## src/rtl/memory_stage_pkg.sv

```systemverilog
// Shared types and constants for the M stage: FSM encoding, alignment mask
// and the W pipeline register payload.
package mips_pkg;

  typedef enum logic {
    IDLE = 1'b0,
    BUSY = 1'b1
  } mem_state_e;

  localparam logic [1:0] WORD_ALIGN_MASK = 2'b11;

  typedef struct packed {
    logic        reg_write;
    logic        mem_to_reg;
    logic [31:0] read_data;
    logic [31:0] alu_out;
    logic [4:0]  write_reg;
  } w_bundle_t;

  localparam w_bundle_t W_BUBBLE = '0;

endpackage

```

## src/rtl/memory_stage_if.sv

```systemverilog
// Data memory request/acknowledge bus between the M stage and the data memory.
interface memory_stage_if;

  logic        req;
  logic        we;
  logic [31:0] addr;
  logic [31:0] wdata;
  logic        ack;
  logic [31:0] rdata;

  modport master (
    output req, we, addr, wdata,
    input  ack, rdata
  );

  modport slave (
    input  req, we, addr, wdata,
    output ack, rdata
  );

endinterface

```

## src/rtl/memory_stage_writeback_reg.sv

```systemverilog
// W pipeline register: loads the M-stage result every cycle, or an all-zero
// bubble when the M stage has nothing valid to hand on.
module writeback_reg
  import mips_pkg::*;
(
  input  logic      clk,
  input  logic      rst_n,
  input  logic      bubble,
  input  w_bundle_t d,
  output w_bundle_t q
);

  always_ff @(posedge clk or negedge rst_n) begin
    if (!rst_n) begin
      q <= W_BUBBLE;
    end else if (bubble) begin
      q <= W_BUBBLE;
    end else begin
      q <= d;
    end
  end

endmodule

```

## src/rtl/memory_stage.sv

```systemverilog
// M stage of the pipelined MIPS core: word loads/stores over a req/ack bus,
// stalls while an access is outstanding and aborts accesses that time out.
//
// state | meaning
// IDLE  | no access outstanding; a new aligned access is issued straight from the M inputs
// BUSY  | access outstanding; bus driven from latched address/data, waiting for ack or timeout
module memory_stage
  import mips_pkg::*;
#(
  parameter int unsigned TIMEOUT = 16
) (
  input  logic                  clk_i,
  input  logic                  rst_ni,
  input  logic                  reg_write_m_i,
  input  logic                  mem_write_m_i,
  input  logic                  mem_to_reg_m_i,
  input  logic [31:0]           alu_out_m_i,
  input  logic [31:0]           write_data_m_i,
  input  logic [4:0]            write_reg_m_i,
  memory_stage_if.master        dmem,
  output logic                  stall_o,
  output logic                  bus_err_o,
  output logic                  reg_write_w_o,
  output logic                  mem_to_reg_w_o,
  output logic [31:0]           read_data_w_o,
  output logic [31:0]           alu_out_w_o,
  output logic [4:0]            write_reg_w_o
);

  localparam logic [7:0] CNT_LIMIT = 8'(TIMEOUT - 1);

  mem_state_e  state_q, state_d;
  logic [7:0]  cnt_q, cnt_d;
  logic [31:0] addr_q, addr_d;
  logic [31:0] wdata_q, wdata_d;
  logic        we_q, we_d;
  logic        bus_err_q, bus_err_d;

  logic        mem_op, misaligned;
  logic        req_c, stall_c, we_c;
  logic [31:0] addr_c, wdata_c;
  logic        w_bubble;
  w_bundle_t   w_d, w_q;

  assign mem_op     = mem_write_m_i | mem_to_reg_m_i;
  assign misaligned = |(alu_out_m_i[1:0] & WORD_ALIGN_MASK);

  always_ff @(posedge clk_i or negedge rst_ni) begin
    if (!rst_ni) begin
      state_q   <= IDLE;
      cnt_q     <= '0;
      addr_q    <= '0;
      wdata_q   <= '0;
      we_q      <= 1'b0;
      bus_err_q <= 1'b0;
    end else begin
      state_q   <= state_d;
      cnt_q     <= cnt_d;
      addr_q    <= addr_d;
      wdata_q   <= wdata_d;
      we_q      <= we_d;
      bus_err_q <= bus_err_d;
    end
  end

  always_comb begin
    state_d   = state_q;
    cnt_d     = cnt_q;
    addr_d    = addr_q;
    wdata_d   = wdata_q;
    we_d      = we_q;
    bus_err_d = 1'b0;
    req_c     = 1'b0;
    stall_c   = 1'b0;
    we_c      = 1'b0;
    addr_c    = '0;
    wdata_c   = '0;
    w_bubble  = 1'b1;
    // A store with mem_to_reg also set is treated as a plain store.
    w_d.reg_write  = reg_write_m_i;
    w_d.mem_to_reg = mem_to_reg_m_i & ~mem_write_m_i;
    w_d.read_data  = '0;
    w_d.alu_out    = alu_out_m_i;
    w_d.write_reg  = write_reg_m_i;

    unique case (state_q)
      IDLE: begin
        if (!mem_op) begin
          w_bubble = 1'b0;
        end else if (misaligned) begin
          bus_err_d = 1'b1;
        end else begin
          req_c   = 1'b1;
          we_c    = mem_write_m_i;
          addr_c  = alu_out_m_i;
          wdata_c = write_data_m_i;
          if (dmem.ack) begin
            w_bubble      = 1'b0;
            w_d.read_data = mem_write_m_i ? 32'h0 : dmem.rdata;
          end else begin
            stall_c = 1'b1;
            addr_d  = alu_out_m_i;
            wdata_d = write_data_m_i;
            we_d    = mem_write_m_i;
            cnt_d   = '0;
            state_d = BUSY;
          end
        end
      end
      BUSY: begin
        req_c   = 1'b1;
        we_c    = we_q;
        addr_c  = addr_q;
        wdata_c = wdata_q;
        if (dmem.ack) begin
          w_bubble      = 1'b0;
          w_d.read_data = we_q ? 32'h0 : dmem.rdata;
          state_d       = IDLE;
        end else if (cnt_q == CNT_LIMIT) begin
          bus_err_d = 1'b1;
          state_d   = IDLE;
        end else begin
          stall_c = 1'b1;
          cnt_d   = cnt_q + 8'd1;
        end
      end
      default: state_d = IDLE;
    endcase
  end

  // Gated with reset so req/stall drop the moment reset asserts, even while
  // the M inputs still present a memory op.
  assign dmem.req   = req_c & rst_ni;
  assign dmem.we    = we_c;
  assign dmem.addr  = addr_c;
  assign dmem.wdata = wdata_c;
  assign stall_o    = stall_c & rst_ni;
  assign bus_err_o  = bus_err_q;

  writeback_reg u_writeback_reg (
    .clk    (clk_i),
    .rst_n  (rst_ni),
    .bubble (w_bubble),
    .d      (w_d),
    .q      (w_q)
  );

  assign reg_write_w_o  = w_q.reg_write;
  assign mem_to_reg_w_o = w_q.mem_to_reg;
  assign read_data_w_o  = w_q.read_data;
  assign alu_out_w_o    = w_q.alu_out;
  assign write_reg_w_o  = w_q.write_reg;

endmodule

```

## src/flat_wrapper.sv

```systemverilog
// flat-port wrapper written by rule: the top's interface ports become plain ports
module memory_stage_flat import mips_pkg::*;
#(
  parameter int unsigned TIMEOUT = 16
)
  (clk_i, rst_ni, reg_write_m_i, mem_write_m_i, mem_to_reg_m_i, alu_out_m_i, write_data_m_i, write_reg_m_i, stall_o, bus_err_o, reg_write_w_o, mem_to_reg_w_o, read_data_w_o, alu_out_w_o, write_reg_w_o, dmem_req, dmem_we, dmem_addr, dmem_wdata, dmem_ack, dmem_rdata);
  memory_stage_if dmem_i ();
  input  logic clk_i;
  input  logic rst_ni;
  input  logic reg_write_m_i;
  input  logic mem_write_m_i;
  input  logic mem_to_reg_m_i;
  input  logic [31:0] alu_out_m_i;
  input  logic [31:0] write_data_m_i;
  input  logic [4:0] write_reg_m_i;
  output logic stall_o;
  output logic bus_err_o;
  output logic reg_write_w_o;
  output logic mem_to_reg_w_o;
  output logic [31:0] read_data_w_o;
  output logic [31:0] alu_out_w_o;
  output logic [4:0] write_reg_w_o;
  output wire logic [$bits(dmem_i.req)-1:0] dmem_req;
  output wire logic [$bits(dmem_i.we)-1:0] dmem_we;
  output wire logic [$bits(dmem_i.addr)-1:0] dmem_addr;
  output wire logic [$bits(dmem_i.wdata)-1:0] dmem_wdata;
  input wire logic [$bits(dmem_i.ack)-1:0] dmem_ack;
  input wire logic [$bits(dmem_i.rdata)-1:0] dmem_rdata;
  assign dmem_req = dmem_i.req;
  assign dmem_we = dmem_i.we;
  assign dmem_addr = dmem_i.addr;
  assign dmem_wdata = dmem_i.wdata;
  assign dmem_i.ack = dmem_ack;
  assign dmem_i.rdata = dmem_rdata;
  memory_stage #(.TIMEOUT(TIMEOUT)) u_core (.clk_i(clk_i), .rst_ni(rst_ni), .reg_write_m_i(reg_write_m_i), .mem_write_m_i(mem_write_m_i), .mem_to_reg_m_i(mem_to_reg_m_i), .alu_out_m_i(alu_out_m_i), .write_data_m_i(write_data_m_i), .write_reg_m_i(write_reg_m_i), .dmem(dmem_i), .stall_o(stall_o), .bus_err_o(bus_err_o), .reg_write_w_o(reg_write_w_o), .mem_to_reg_w_o(mem_to_reg_w_o), .read_data_w_o(read_data_w_o), .alu_out_w_o(alu_out_w_o), .write_reg_w_o(write_reg_w_o));
endmodule
```

## config.mk

```make
export PLATFORM = asap7
export DESIGN_NAME = memory_stage_flat
export DESIGN_NICKNAME = d
export VERILOG_FILES = /design/src/rtl/memory_stage_pkg.sv /design/src/rtl/memory_stage_if.sv /design/src/rtl/memory_stage_writeback_reg.sv /design/src/rtl/memory_stage.sv /design/src/flat_wrapper.sv
export SDC_FILE = /design/constraint.sdc
export NUM_CORES = 1
export LEC_CHECK = 0
export ABC_AREA = 0
export CAP_MARGIN = 40
export CORE_ASPECT_RATIO = 1.4
export CORE_MARGIN = 2.5
export CORE_UTILIZATION = 40
export CORNER = WC
export CTS_CLUSTER_SIZE = 28
export DETAILED_ROUTE_END_ITERATION = 6
export DONT_BUFFER_PORTS = 1
export PLACE_DENSITY = 0.63
export SLEW_MARGIN = 25
export SYNTH_ARGS = -nofsm -noshare
export SYNTH_HDL_FRONTEND = slang
export SYNTH_HIERARCHICAL = 1
export SYNTH_MINIMUM_KEEP_SIZE = 0
export SYNTH_SLANG_ARGS = --single-unit
export TNS_END_PERCENT = 1
```

## constraint.sdc

```tcl
# times in ps, capacitances in fF
create_clock -name clk_i -period 650 [get_ports clk_i]
set_clock_uncertainty 5 [all_clocks]
set_input_delay 65 -clock clk_i [delete_from_list [all_inputs] [get_ports clk_i]]
set_output_delay 65 -clock clk_i [all_outputs]
set_load 10 [all_outputs]
```

==> results.txt, run 1 <==
- The number of hold violations in the final report was 0.
* Maximum clock frequency: 1630 MHz
- Sequential cells burn 35.7% of the power.
- Data arrives at the worst endpoint at 544 ps.
- For this run, the total global-route usage over all layers was measured as 7.17%.
* Number of global-route vias before repair: 6,892
- The core region is 257 um2.
* Number of nets at the end of the flow: 1,180
* Number of buffers added by the clock tree synthesis step: 17
- Share of the clock period used by the worst path: 94.5%
* Largest fanout on the critical path: 41
- Hold timing on the final database bottoms out at a slack of 6.05 ps.
- Number of setup violations in the final report: 0
- The total overflow left after global routing is 0.
* Net switching share of the total power: 36.5%
- Syn_area_per_cell: 0.153 um2
- For this block, the initial DRC count from the detailed router was 142.
- Remaining number of nets flagged by the antenna check after routing: 0
* I/O pin total: 246
- The final-report max-slew violation count was 0.
- Clk pin slew, worst setup/hold paths: 23 ps
* Bufs on Longest Clock Path: 2
* Routed len/inst: 2.30 um
- Internal power comes to 357 uW.
* Worst rel slew slack: 38.4%
- Element type at the critical path end: output pin
- 0 antenna diodes ended up in the layout.
- Count of cell types in the netlist: 31
- Layout cell share with drive strength beyond 1: 48.4%
* Number of vias after detailed routing: 7,397
- Startpoint type of the worst setup path: register
- CTS saw 146 sinks.
* Die height: 24.2 um
- The run finished with clean final reports.
- CTS H-tree depth: 4
* Net Sw Power: 206 uW
- The first global-routing pass estimated 4010 um of wire.
- Routability-driven placement finished with a final weighted congestion of 0.542.
- Clock tree root buffer cell: BUFx4_ASAP7_75t_R
* Pin count of the biggest net entering global routing: 147
* CTS tree: done
* Synth warn: 34
* Post-DP HPWL: 1870 um
* Synthesized netlist cell count: 687
* Worst path required time: 580 ps
- For this design the static power due to leakage is 1610 nW.
- In the layout the commonest cells are BUFx2_ASAP7_75t_R (259), DFFASRHQNx1_ASAP7_75t_R (146), TIEHIx1_ASAP7_75t_R (146), INVx1_ASAP7_75t_R (141), AND2x2_ASAP7_75t_R (97).
* WL final: 2830 um
* Power Dens Cells: 4110 nW/um2
* Row cnt: 70
* Worst min-delay path class: in -> reg
* Total Power Consumption: 565 uW
- Starting utilization of the core area: 40.9%
- The clock network accounts for 34.4% of the total power.
- Layout overhead on the synthesized area: 30.7%
* Die Span X: 18.7 um
- Across the VDD grid, the largest voltage drop is 1.80 mV.
- Critical path type: reg -> out
- Max-cap violations in this run came to 0.
* DIE AREA: 452 um2
- Commonest non-fill, non-tap cell in the layout: BUFx2_ASAP7_75t_R
- Count of state elements after synthesis: 146
* Clock latency at the later pin of the worst-skew pair: 125 ps
- Using the TritonRoute via totals, the vias-per-cell ratio works out to 6.03.
- Count of buffers inserted at the top-level ports: 0
- For the pin with the worst max-slew slack, the measured transition is 197 ps.
- DR DRC count: 0
* Share of power burned in combinational logic: 29.9%
* Number of iterations in the first detailed-routing pass: 4
- Setup repair after global routing left no endpoint under its margin.
- Sequential elements use 52.7% of the synthesized area.
- In this run the cell area of the synthesized design comes to 105 um2.
- Crit path time final: 614 ps
- Once the clock tree was built, the setup fixing pass inserted 0 buffers.
==> worst paths after layout <==
kind	slack, ps	start	depth (start not counted)	to
max in group asynchronous	507	rst_ni	6	u_core/u_writeback_reg/q[18]$_DFF_PN0_
max reg2reg	126	u_core/state_q$_DFF_PN0_	7	u_core/u_writeback_reg/q[33]$_DFF_PN0_
min reg2reg	87	u_core/cnt_q[7]$_DFFE_PN0P_	1	u_core/cnt_q[7]$_DFFE_PN0P_
max	36	u_core/state_q$_DFF_PN0_	4	dmem_addr[18]
min	6	dmem_ack	3	u_core/state_q$_DFF_PN0_
min in group asynchronous	26	rst_ni	5	u_core/addr_q[13]$_DFFE_PN0P_
==> Yosys cell counts <==
cell                       n  area share, %
TIEHIx1_ASAP7_75t_R        2          0.083
NOR3x1_ASAP7_75t_R         1           0.15
INVx1_ASAP7_75t_R        142            5.9
INVx8_ASAP7_75t_R          1           0.14
OR2x4_ASAP7_75t_R          1           0.11
DFFASRHQNx1_ASAP7_75t_R  146             53
OR2x2_ASAP7_75t_R          8           0.67
AND4x1_ASAP7_75t_R         4           0.39
BUFx6f_ASAP7_75t_R         1           0.14
AO31x2_ASAP7_75t_R         1           0.22
BUFx12f_ASAP7_75t_R        7            1.7
AND2x4_ASAP7_75t_R        70            9.7
OA22x2_ASAP7_75t_R         1           0.14
OA211x2_ASAP7_75t_R        1           0.11
BUFx2_ASAP7_75t_R         29            2.0
OA21x2_ASAP7_75t_R         5           0.49
OR4x1_ASAP7_75t_R          2           0.19
AO32x1_ASAP7_75t_R         2           0.22
NAND2x1_ASAP7_75t_R        5           0.42
OAI21x1_ASAP7_75t_R        6           0.67
OR3x1_ASAP7_75t_R          4           0.33
AO22x1_ASAP7_75t_R        62            7.7
BUFx3_ASAP7_75t_R          6           0.50
NOR2x1_ASAP7_75t_R        11           0.92
OR5x1_ASAP7_75t_R          1           0.11
AOI22x1_ASAP7_75t_R        2           0.28
AOI21x1_ASAP7_75t_R        2           0.22
AND3x1_ASAP7_75t_R         2           0.17
NAND2x2_ASAP7_75t_R        1           0.14
AO21x1_ASAP7_75t_R        64            5.3
AND2x2_ASAP7_75t_R        97            8.1
==> metrics by stage <==
| step | setup slack, ps | instance area, um2 | setup TNS (ps) | util [%] | std cells |
|---|---|---|---|---|---|
| finish | 35.7 | 137 | 0 | 53.4 | 1226 |
| global route | 6.17 | 137 | 0 | 53.4 | 1226 |
| CTS | -4.04 | 131 | -50.1 | 50.9 | 1161 |
| detailed placement | 134 | 111 | 0 | 43.4 | 935 |
| global placement | 141 | 111 | 0 | 43.4 | 935 |
| floorplan | 199 | 111 | 0 | - | 831 |
==> layer usage <==
layer	wire length [um]	share of wire (%)	GRT usage (%)
M5	200	7.1	3.47
M6	0	0	0
M7	0	0	0
M2	868	31	13.1
M4	409	14	4.74
M3	1350	48	14.0
==> critical path, cell delays in order, from the launching register on <==
cell and delay [ps]:
DFFASRHQNx1_ASAP7_75t_R 92, BUFx2_ASAP7_75t_R 67, AND3x1_ASAP7_75t_R 56, BUFx3_ASAP7_75t_R 81, AO22x2_ASAP7_75t_R 100
==> sequential cells by signal, summed over array words and instances (netlist names) <==
signal                    cells
u_core/we_q                   1
u_core/bus_err_o              1
u_core/u_writeback_reg/q     71
u_core/cnt_q                  8
u_core/addr_q                32
u_core/wdata_q               32
u_core/state_q                1
==> area by class of cell <==
| cell class | instances | area, um2 |
|---|---|---|
| clock buffers | 22 | 4.20 |
| fillers | 1269 | 120 |
| multi-input cells | 353 | 39.3 |
| repair buffers | 266 | 20.8 |
| tie cells | 146 | 6.39 |
| well taps | 140 | 4.08 |
| inverters | 143 | 6.37 |
| clock inverters | 10 | 0.889 |
| flip-flops and latches | 146 | 55.3 |
==> power by group through the flow <==
stage	registers [mW]	clock network (mW)	logic, mW
finish	0.201	0.194	0.169
detailed placement	0.205	0	0.137
global route	0.203	0.204	0.176
CTS	0.202	0.197	0.158
floorplan	0.202	0	0.134
global placement	0.204	0	0.137
==> logic make-up (layout without fill, tap and decap cells) <==
| kind of cell | after synthesis | count (layout) | synth area share, % |
|---|---|---|---|
| AO/OA/AOI/OAI | 146 | 146 | 15.4 |
| flip-flops | 146 | 146 | 52.7 |
| buffers and inverters | 186 | 441 | 10.4 |
| other | 2 | 146 | 0.0833 |
| AND/OR/NAND/NOR | 207 | 207 | 21.4 |
==> what timing repair did <==
action	in CTS	in global routing
setup endpoints to repair	23	41
gates cloned	0	0
hold buffers	194	62
endpoints found under the hold margin	284	97
No activity file was read; power rests on OpenSTA's default activity.
==> run 2, diff against run 1 <==
Settings changed: BUFFER_PORTS_ARGS set to -buffer_cell BUFx2_ASAP7_75t_R, DONT_BUFFER_PORTS 1 to not set, PLACE_DENSITY 0.63 to 0.72, SYNTH_HIERARCHICAL 1 to not set, SYNTH_MINIMUM_KEEP_SIZE 0 to not set.
==> run 2 against run 1 <==
Against the previous run:
- die area decreased by 6.4%
- sequential cell count unchanged
- largest cell class unchanged
- sequential power increased by 6%
- area after synthesis decreased by 8.4%
- critical path type unchanged
- routed wire length decreased by 3.8%
- sequential share of layout area decreased by 1.7 points
==> results.txt, run 2 <==
- The flow ran to the end, and the final reports show no timing, DRC or antenna violations.
- Worst path required time: 580 ps (about the same)
* Top register by number of flip-flops: u_core.u_writeback_reg.q
- The clock sink count came to 146 (unchanged).
- Post-Syn Area: 96.3 um2 (-8.4%)
- Crit path time final: 624 ps (+9.62 ps)
- The later-pin clock latency in the skew report came to 124 ps (about the same).
- Routed M2 length: 856 um (-1.4%)
* Layout cell share with drive strength beyond 1: 46.8% (-1.6 points)
- Most frequent cell on the critical path: BUFx2_ASAP7_75t_R
- M4 GRT Util: 4.29% (-0.45 points)
- Die Span X: 18.1 um (-3.1%)
- Post-synthesis sequential area ratio: 57.5% (+4.8 points)
- WL final: 2720 um (-3.8%)
- The worst hold path belongs to the class in -> async.
- The largest total area in the synthesized netlist belongs to DFFASRHQNx1_ASAP7_75t_R.
* M4 wire len: 335 um (-18%)
* Max rail drop VDD: 1.58 mV (-13%)
- The initial detailed-routing violation count is 172 (+21%).
- DR DRC count: 0 (unchanged)
- The final-report max-slew violation count came to 0 (unchanged).
* Leading post-synthesis cells by cell area: DFFASRHQNx1_ASAP7_75t_R (57%), AO22x1_ASAP7_75t_R (8.4%), INVx1_ASAP7_75t_R (6.8%)
- The non-filler instance count after layout was 1,390 (+13%).
* Count of buffers inserted at the top-level ports: 245 (+245)
* Transition at the pin with the smallest max-transition slack: 228 ps (+30.6 ps)
- The number of antenna-violating nets in the routed design came to 0 (unchanged).
- The worst setup slack after placement came to 115 ps (-18.9 ps).
* Setup repair after global routing missed its margin: false
* Commonest non-fill, non-tap cells in the layout: BUFx2_ASAP7_75t_R (462), INVx1_ASAP7_75t_R (148), DFFASRHQNx1_ASAP7_75t_R (146), TIEHIx1_ASAP7_75t_R (146), AND2x2_ASAP7_75t_R (74)
- The standby leakage power was 1460 nW (-9.2%).
- The share of the synthesized area in the top cell type came to 57.5% (+4.8 points).
* GR M3 Demand/Resource: 15.7% (+1.7 points)
- CTS tree: done
- Pin count of the biggest net entering global routing: 73 (-50%)
* Number of buffers added by the clock tree synthesis step: 17 (unchanged)
- The post-route total power was 602 uW (+6.6%).
- Number of nets at the end of the flow: 1,351 (+14%)
- The worst setup path is of the reg -> out kind.
- The detailed-route via count came to 7,970 (+7.7%).
- Critical Path, Cell by Cell: BUFx3, BUFx2, INVx2, BUFx5, AO22x1, BUFx2
* Final Hold Vio Count: 0 (unchanged)
* Synthesized netlist cell count: 651 (-5.2%)
- Fraction of registers with async set or reset after synthesis: 100% (unchanged)
* I/O pin total: 246 (unchanged)
- The number of global-route vias before repair was 7,614 (+10%).
- The clock transition at the registers of the reported paths is 22 ps (about the same).
- First-pass GRT wire length: 4080 um (+1.8%)
- The power density over the cells is 4200 nW/um2 (+2.2%).
* Share of the clock period used by the worst path: 96.0% (+1.5 points)
- Sorting the synthesized cells by how often they occur yields INVx1_ASAP7_75t_R (149), DFFASRHQNx1_ASAP7_75t_R (146), AND2x2_ASAP7_75t_R (74).
- The arrival time reported for the critical path endpoint came to 554 ps (+10 ps).
- The die footprint was 423 um2 (-6.4%).
- Clock tree synthesis selected as its root buffer the cell BUFx4_ASAP7_75t_R.
* GR peak layer: M3
* Syn_area_per_cell: 0.148 um2 (-3.3%)
- The max-cap violation count was 0 (unchanged).
* Maximum clock frequency: 1600 MHz (-1.5%)
- The filler cell count was 1,187 (-6.5%).
- M3 Routed Length: 1330 um (-1.3%)
- Area of all placed cells without fillers: 143 um2 (+4.4%)
* CTS H-tree depth: 4 (unchanged)
- The count of unique library cells instantiated by Yosys is 27 (-13%).
* Cell type of the slowest stage on the worst timing path: DFFASRHQNx1_ASAP7_75t_R
- Most frequent cell after synthesis: INVx1_ASAP7_75t_R
* Number of setup violations in the final report: 0 (unchanged)
* Bufs on Longest Clock Path: 2 (unchanged)
- The stage delay of the slowest cell on the critical path came to 85 ps (-14 ps).
* Layout overhead on the synthesized area: 48.8%
* Core Region: 236 um2 (-8.1%)
- Remaining global-route overflow: 0 (unchanged)
- The detailed-placement wirelength estimate was 1960 um (+4.8%).
- Element type at the critical path end: output pin
- Commonest non-fill, non-tap cell in the layout: BUFx2_ASAP7_75t_R
- Vias per cell: 5.73 (-5.0%)
- Number of iterations in the first detailed-routing pass: 4 (unchanged)
- The headroom to the max-slew limit was 28.8% (-9.5 points).
* Antenna Diode Count: 0 (unchanged)
* GR Layer Usage M2: 14.1% (+0.95 points)
- The number of synthesis warnings came to 1 (-97%).
- The sum of negative setup slack came to 0 ps (unchanged).
* Row cnt: 67 (-4.3%)
* Placed standard-cell area: 122 um2 (+9.7%)
- Startpoint type of the worst setup path: register
* Largest fanout on the critical path: 62 (+51%)
* Starting utilization of the core area: 40.7% (-0.13 points)
- Synth Flop Type: DFFASRHQNx1_ASAP7_75t_R
- Global placer's final weighted congestion: 0.559 (+3.0%)
* Final worst slack: 26.1 ps (-9.62 ps)
- The number of flip-flops under the largest register name is 71 (unchanged).
* Global routing usage summed across all routing layers: 7.67% (+0.50 points)
* Number of placed instances with taps included: 1,143 (+22%)
- Biggest registers after layout: u_core.u_writeback_reg.q x71, u_core.addr_q x32, u_core.wdata_q x32
- The average routed wire per standard cell was 1.96 um (-15%).
* Count of state elements after synthesis: 146 (unchanged)
- Die height: 23.4 um (-3.4%)
run 2: cell families (layout without fill, tap and decap cells):
group	Yosys count	in the layout	synth area share [%]
AND/OR/NAND/NOR	169	169	15.9
AO/OA/AOI/OAI	147	147	16.7
other	1	146	0.0454
buffers and inverters	188	648	9.81
flip-flops	146	146	57.5
run 2: cell type report:
type                    count  area, um2  share of cell area [%]
clock buffers              25       4.65                    3.25
clock inverters             6      0.510                   0.356
inverters                 149       6.53                    4.56
multi-input cells         316       31.5                    22.0
flip-flops and latches    146       55.3                    38.6
well taps                 134       3.91                    2.73
tie cells                 146       6.39                    4.46
repair buffers            468       34.5                    24.1
run 2: path summary, 6_finish.rpt:
path / startpoint / end / slack, ps / cells past startpoint
worst min register to register: u_core.cnt_q[5]$_DFFE_PN0P_ / u_core.cnt_q[5]$_DFFE_PN0P_ / 86 / 1
worst max-delay path: u_core.state_q$_DFF_PN0_ / dmem_addr[26] / 26 / 6
max in group asynchronous: rst_ni / u_core.wdata_q[30]$_DFFE_PN0P_ / 544 / 3
worst min-delay path: rst_ni / u_core.u_writeback_reg.q[15]$_DFF_PN0_ / 8 / 3
min in group clk_i: write_data_m_i[0] / u_core.wdata_q[0]$_DFFE_PN0P_ / 12 / 3
worst max register to register: u_core.state_q$_DFF_PN0_ / u_core.u_writeback_reg.q[11]$_DFF_PN0_ / 191 / 6
run 2: report_power, final:
part	leakage, nW	switching (mW)	internal [mW]
Clock	102	0.0790	0.118
Combinational	1040	0.114	0.0760
Sequential	312	0.0196	0.194
Total	1460	0.213	0.388
run 2: worst max-delay path, delay by kind of cell, from the launching register on:
family,cells,cell delay (ps)
DFF,1,85
AOI/OAI and AO/OA,1,66
buffers and inverters,5,248
run 2: timing repair:
action                     4_1_cts  5_1_grt
hold endpoints to repair       164        0
setup endpoints to repair       62        1
hold buffers                   208        0
setup buffers                    6        2
pin swaps                        0        1
resized for setup                2        0
run 2: metrics by stage:
stage                     hold WS, ps  utilization, %
after global routing             5.46            60.6
final                            8.45            60.6
after global placement           66.7            51.8
after detailed placement         66.9            51.8
after CTS                        8.59            60.6
after floorplan                  31.8               -
run 2: metal layers:
metal	vias up	share of wire, %
M3	506	49
M7	-	0
M5	0	7.2
M1	3070	-
M4	149	12
M2	4245	31
M6	0	0
==> run 3, diff against run 2 <==
Settings changed: GPL_TIMING_DRIVEN set to 0, PLACE_DENSITY 0.72 to not set, PLACE_DENSITY_LB_ADDON set to 0.12.
==> run 3 against run 2 <==
Against the previous run:
- largest power group unchanged
- register-to-register slack got worse by 28 ps
- sequential share of layout area fell by 0.70 points
- via count up 0.41%
- sequential cell count unchanged
- hold slack lost 0.89 ps
- largest cell class unchanged
- global-route usage increased by 0.50 points
==> results.txt, run 3 (synthesis results as in run 2) <==
- On the critical path, the stage with the largest delay is an instance of DFFASRHQNx1_ASAP7_75t_R.
- The largest registers in the layout are u_core.u_writeback_reg.q x71, u_core.addr_q x32, u_core.wdata_q x32.
- Die Span X: 18.1 um (unchanged)
* Share of the clock period used by the worst path: 97.2% (+1.3 points)
* CTS sink cnt: 146 (unchanged)
* Number of vias after detailed routing: 8,003 (+0.41%)
* Number of setup violations in the final report: 0 (unchanged)
- The later-pin clock latency in the skew report is 124 ps (about the same).
- On the critical path the largest part of the delay comes from simple AND/OR/NAND/NOR gates.
- Clock tree root buffer cell: BUFx4_ASAP7_75t_R
- The average routed wire per standard cell came to 2.00 um (+2.4%).
- The final estimated routing congestion in global placement is 0.543 (-2.8%).
- Post-DP HPWL: 2130 um (+8.3%)
- Core Region: 236 um2 (unchanged)
* First-pass GRT wire length: 4320 um (+5.8%)
- Layout cell share with drive strength beyond 1: 47.8% (+1.0 points)
* Number of nets at the end of the flow: 1,379 (+2.1%)
- Traced cell by cell, the critical path runs through OR4x1, OR5x1, AND3x1, BUFx6f, AND2x2, BUFx2.
- The number of primary I/O pins is 246 (unchanged).
- Die height: 23.4 um (unchanged)
- The buffer levels on the longest clock path was 2 (unchanged).
- Number of iterations in the first detailed-routing pass: 4 (unchanged)
* DR DRC count: 0 (unchanged)
- Vias per cell: 5.64 (-1.6%)
* Max rail drop VDD: 1.49 mV (-5.5%)
* Run status: complete, no violations
- Highest cell delay on the worst timing path: 111 ps (+25 ps)
* CTS H-tree depth: 4 (unchanged)
* Largest fanout on the critical path: 6 (-90%)
- The global-route usage over all layers came to 8.17% (+0.50 points).
- Placement Setup Slack: 127 ps (+11.6 ps)
- Final worst slack: 17.9 ps (-8.17 ps)
* Layout Utilization: 61.7% (+1.1 points)
- Number of buffers added by the clock tree synthesis step: 17 (unchanged)
* WL final: 2840 um (+4.4%)
- Startpoint type of the worst setup path: register
* Layout overhead on the synthesized area: 51.6%
- Reg-to-reg critical path endpoint: u_core.addr_q[20]$_DFFE_PN0P_
- Antenna Diode Count: 0 (unchanged)
- Maximum clock frequency: 1580 MHz (-1.3%)
- The worst setup path is captured at an output pin.
* Count of buffers inserted at the top-level ports: 245 (unchanged)
* Starting utilization of the core area: 40.7% (unchanged)
* Worst rel slew slack: 58.1% (+29 points)
- The number of placement rows was 67 (unchanged).
- The standby leakage power was 1520 nW (+4.1%).
* DIE AREA: 423 um2 (unchanged)
* CTS tree: done
- Data arrival time of the worst path: 562 ps (+8 ps)
* Crit path time final: 632 ps (+8.17 ps)
- The worst reg-to-reg path cell count is 6 (unchanged).
- Worst path required time: 580 ps (about the same)
* Launch point of the worst hold path: write_data_m_i[31]
* Startpoint of the worst register-to-register path: u_core.state_q$_DFF_PN0_
- The number of global-route vias before repair is 7,987 (+4.9%).
- The maximum number of pins on one net before global-route repair was 54 (-26%).
- Register-to-Register Setup Slack: 163 ps (-28 ps)
- Remaining number of nets flagged by the antenna check after routing: 0 (unchanged)
- Max reg flops: 71 (unchanged)
- The leftover overflow at the end of global routing is 0 (unchanged).
- Setup repair after global routing missed its margin: true
- Along the worst hold path, the cell count comes to 3.
- The worst path buffer plus inverter count came to 2 (-3).
- The min-delay analysis places its worst path in the category in -> reg.
- Power Dens Cells: 4130 nW/um2 (-1.7%)
- Hold endpoint: u_core.wdata_q[31]$_DFFE_PN0P_
* Critical path type: reg -> out
- The number of hold violations in the final report was 0 (unchanged).
- The final-report max-slew violation count is 0 (unchanged).
- Clk pin slew, worst setup/hold paths: 22 ps (about the same)
- Max capacitance violation total: 0 (unchanged)
* Top register by number of flip-flops: u_core.u_writeback_reg.q
- The initial detailed-routing violation count came to 133 (-23%).
* Commonest non-fill, non-tap cells in the layout: BUFx2_ASAP7_75t_R (495), INVx1_ASAP7_75t_R (149), DFFASRHQNx1_ASAP7_75t_R (146), TIEHIx1_ASAP7_75t_R (146), AND2x2_ASAP7_75t_R (74)
- The library cell used most frequently in the layout, excluding fill and tap cells, is BUFx2_ASAP7_75t_R.
- The actual transition at the worst max-transition pin is 134 ps (-93.5 ps).
==> run 3: cell count changes in the layout (fill, tap and decap cells not counted), sizes merged <==
| cell | before | now |
|---|---|---|
| BUF | 493 | 525 |
| INV | 155 | 151 |
==> run 3: worst reg2reg max path: cells and delay by family, from the launching register on <==
family                 cells  stage delay (ps)
buffers and inverters      3              198
AO/OA/AOI/OAI              2               99
flip-flops                 1               80
AND/OR/NAND/NOR            1               72
==> run 3: how the worst max path moves through the flow <==
stage                                 from       endpoint  slack [ps]  cells after the start
3_3_place_gp                        rst_ni        stall_o        -117                      3
4_1_cts           u_core.state_q$_DFF_PN0_  dmem_addr[18]           8                      6
5_1_grt        u_core.cnt_q[0]$_DFFE_PN0P_        stall_o          -2                      6
3_5_place_dp   u_core.cnt_q[2]$_DFFE_PN0P_        stall_o         127                      6
2_1_floorplan  u_core.cnt_q[2]$_DFFE_PN0P_        stall_o         176                      5
6_report       u_core.cnt_q[0]$_DFFE_PN0P_        stall_o          18                      6
==> run 3: metrics by stage <==
step / hold WS, ps / setup TNS [ps] / power, mW / instance area, um2 / cells
6_report: 7.56 / 0 / 0.603 / 146 / 1418
5_1_grt: 0.452 / -2.07 / 0.623 / 146 / 1418
4_1_cts: 0.242 / 0 / 0.606 / 146 / 1417
3_5_place_dp: 79.3 / 0 / 0.391 / 125 / 1177
3_3_place_gp: 85.3 / -234 / 0.389 / 124 / 1175
2_1_floorplan: 31.8 / 0 / 0.347 / 103 / 796
==> run 3: metal layers <==
metal  up-vias  wire [um]  global-route usage, %
M7           -          0                      0
M6           0          0                      0
M5           0        146                   2.90
M4         125        404                   5.52
M3         491       1290                   15.9
M2        4261        996                   15.9
M1        3126          -                      -
==> run 3: power by group <==
| part | total, mW | switching (mW) | internal [mW] | leakage (nW) |
|---|---|---|---|---|
| sequential | 0.214 | 0.0198 | 0.194 | 312 |
| clock | 0.196 | 0.0750 | 0.121 | 101 |
| combinational | 0.192 | 0.114 | 0.0775 | 1100 |
==> run 3: area by class of cell <==
cell class / count / area (um2)
Fill cell: 1309 / 90.5
Sequential cell: 146 / 55.3
Timing Repair Buffer: 457 / 34.2
Multi-Input combinational cell: 316 / 31.5
Inverter: 149 / 6.52
Tie cell: 146 / 6.39
Clock buffer: 29 / 4.97
Tap cell: 134 / 3.91
Buffer: 39 / 2.95
Clock inverter: 2 / 0.146
==> run 3: timing repair <==
| item | 4_1_cts | 5_1_grt |
|---|---|---|
| hold buffers | 206 | 1 |
| endpoints found under the setup margin | 1 | 61 |
| pin swaps | 1 | 0 |
| cloned | 0 | 0 |
| hold endpoints to repair | 174 | 1 |
| setup buffers | 3 | 0 |
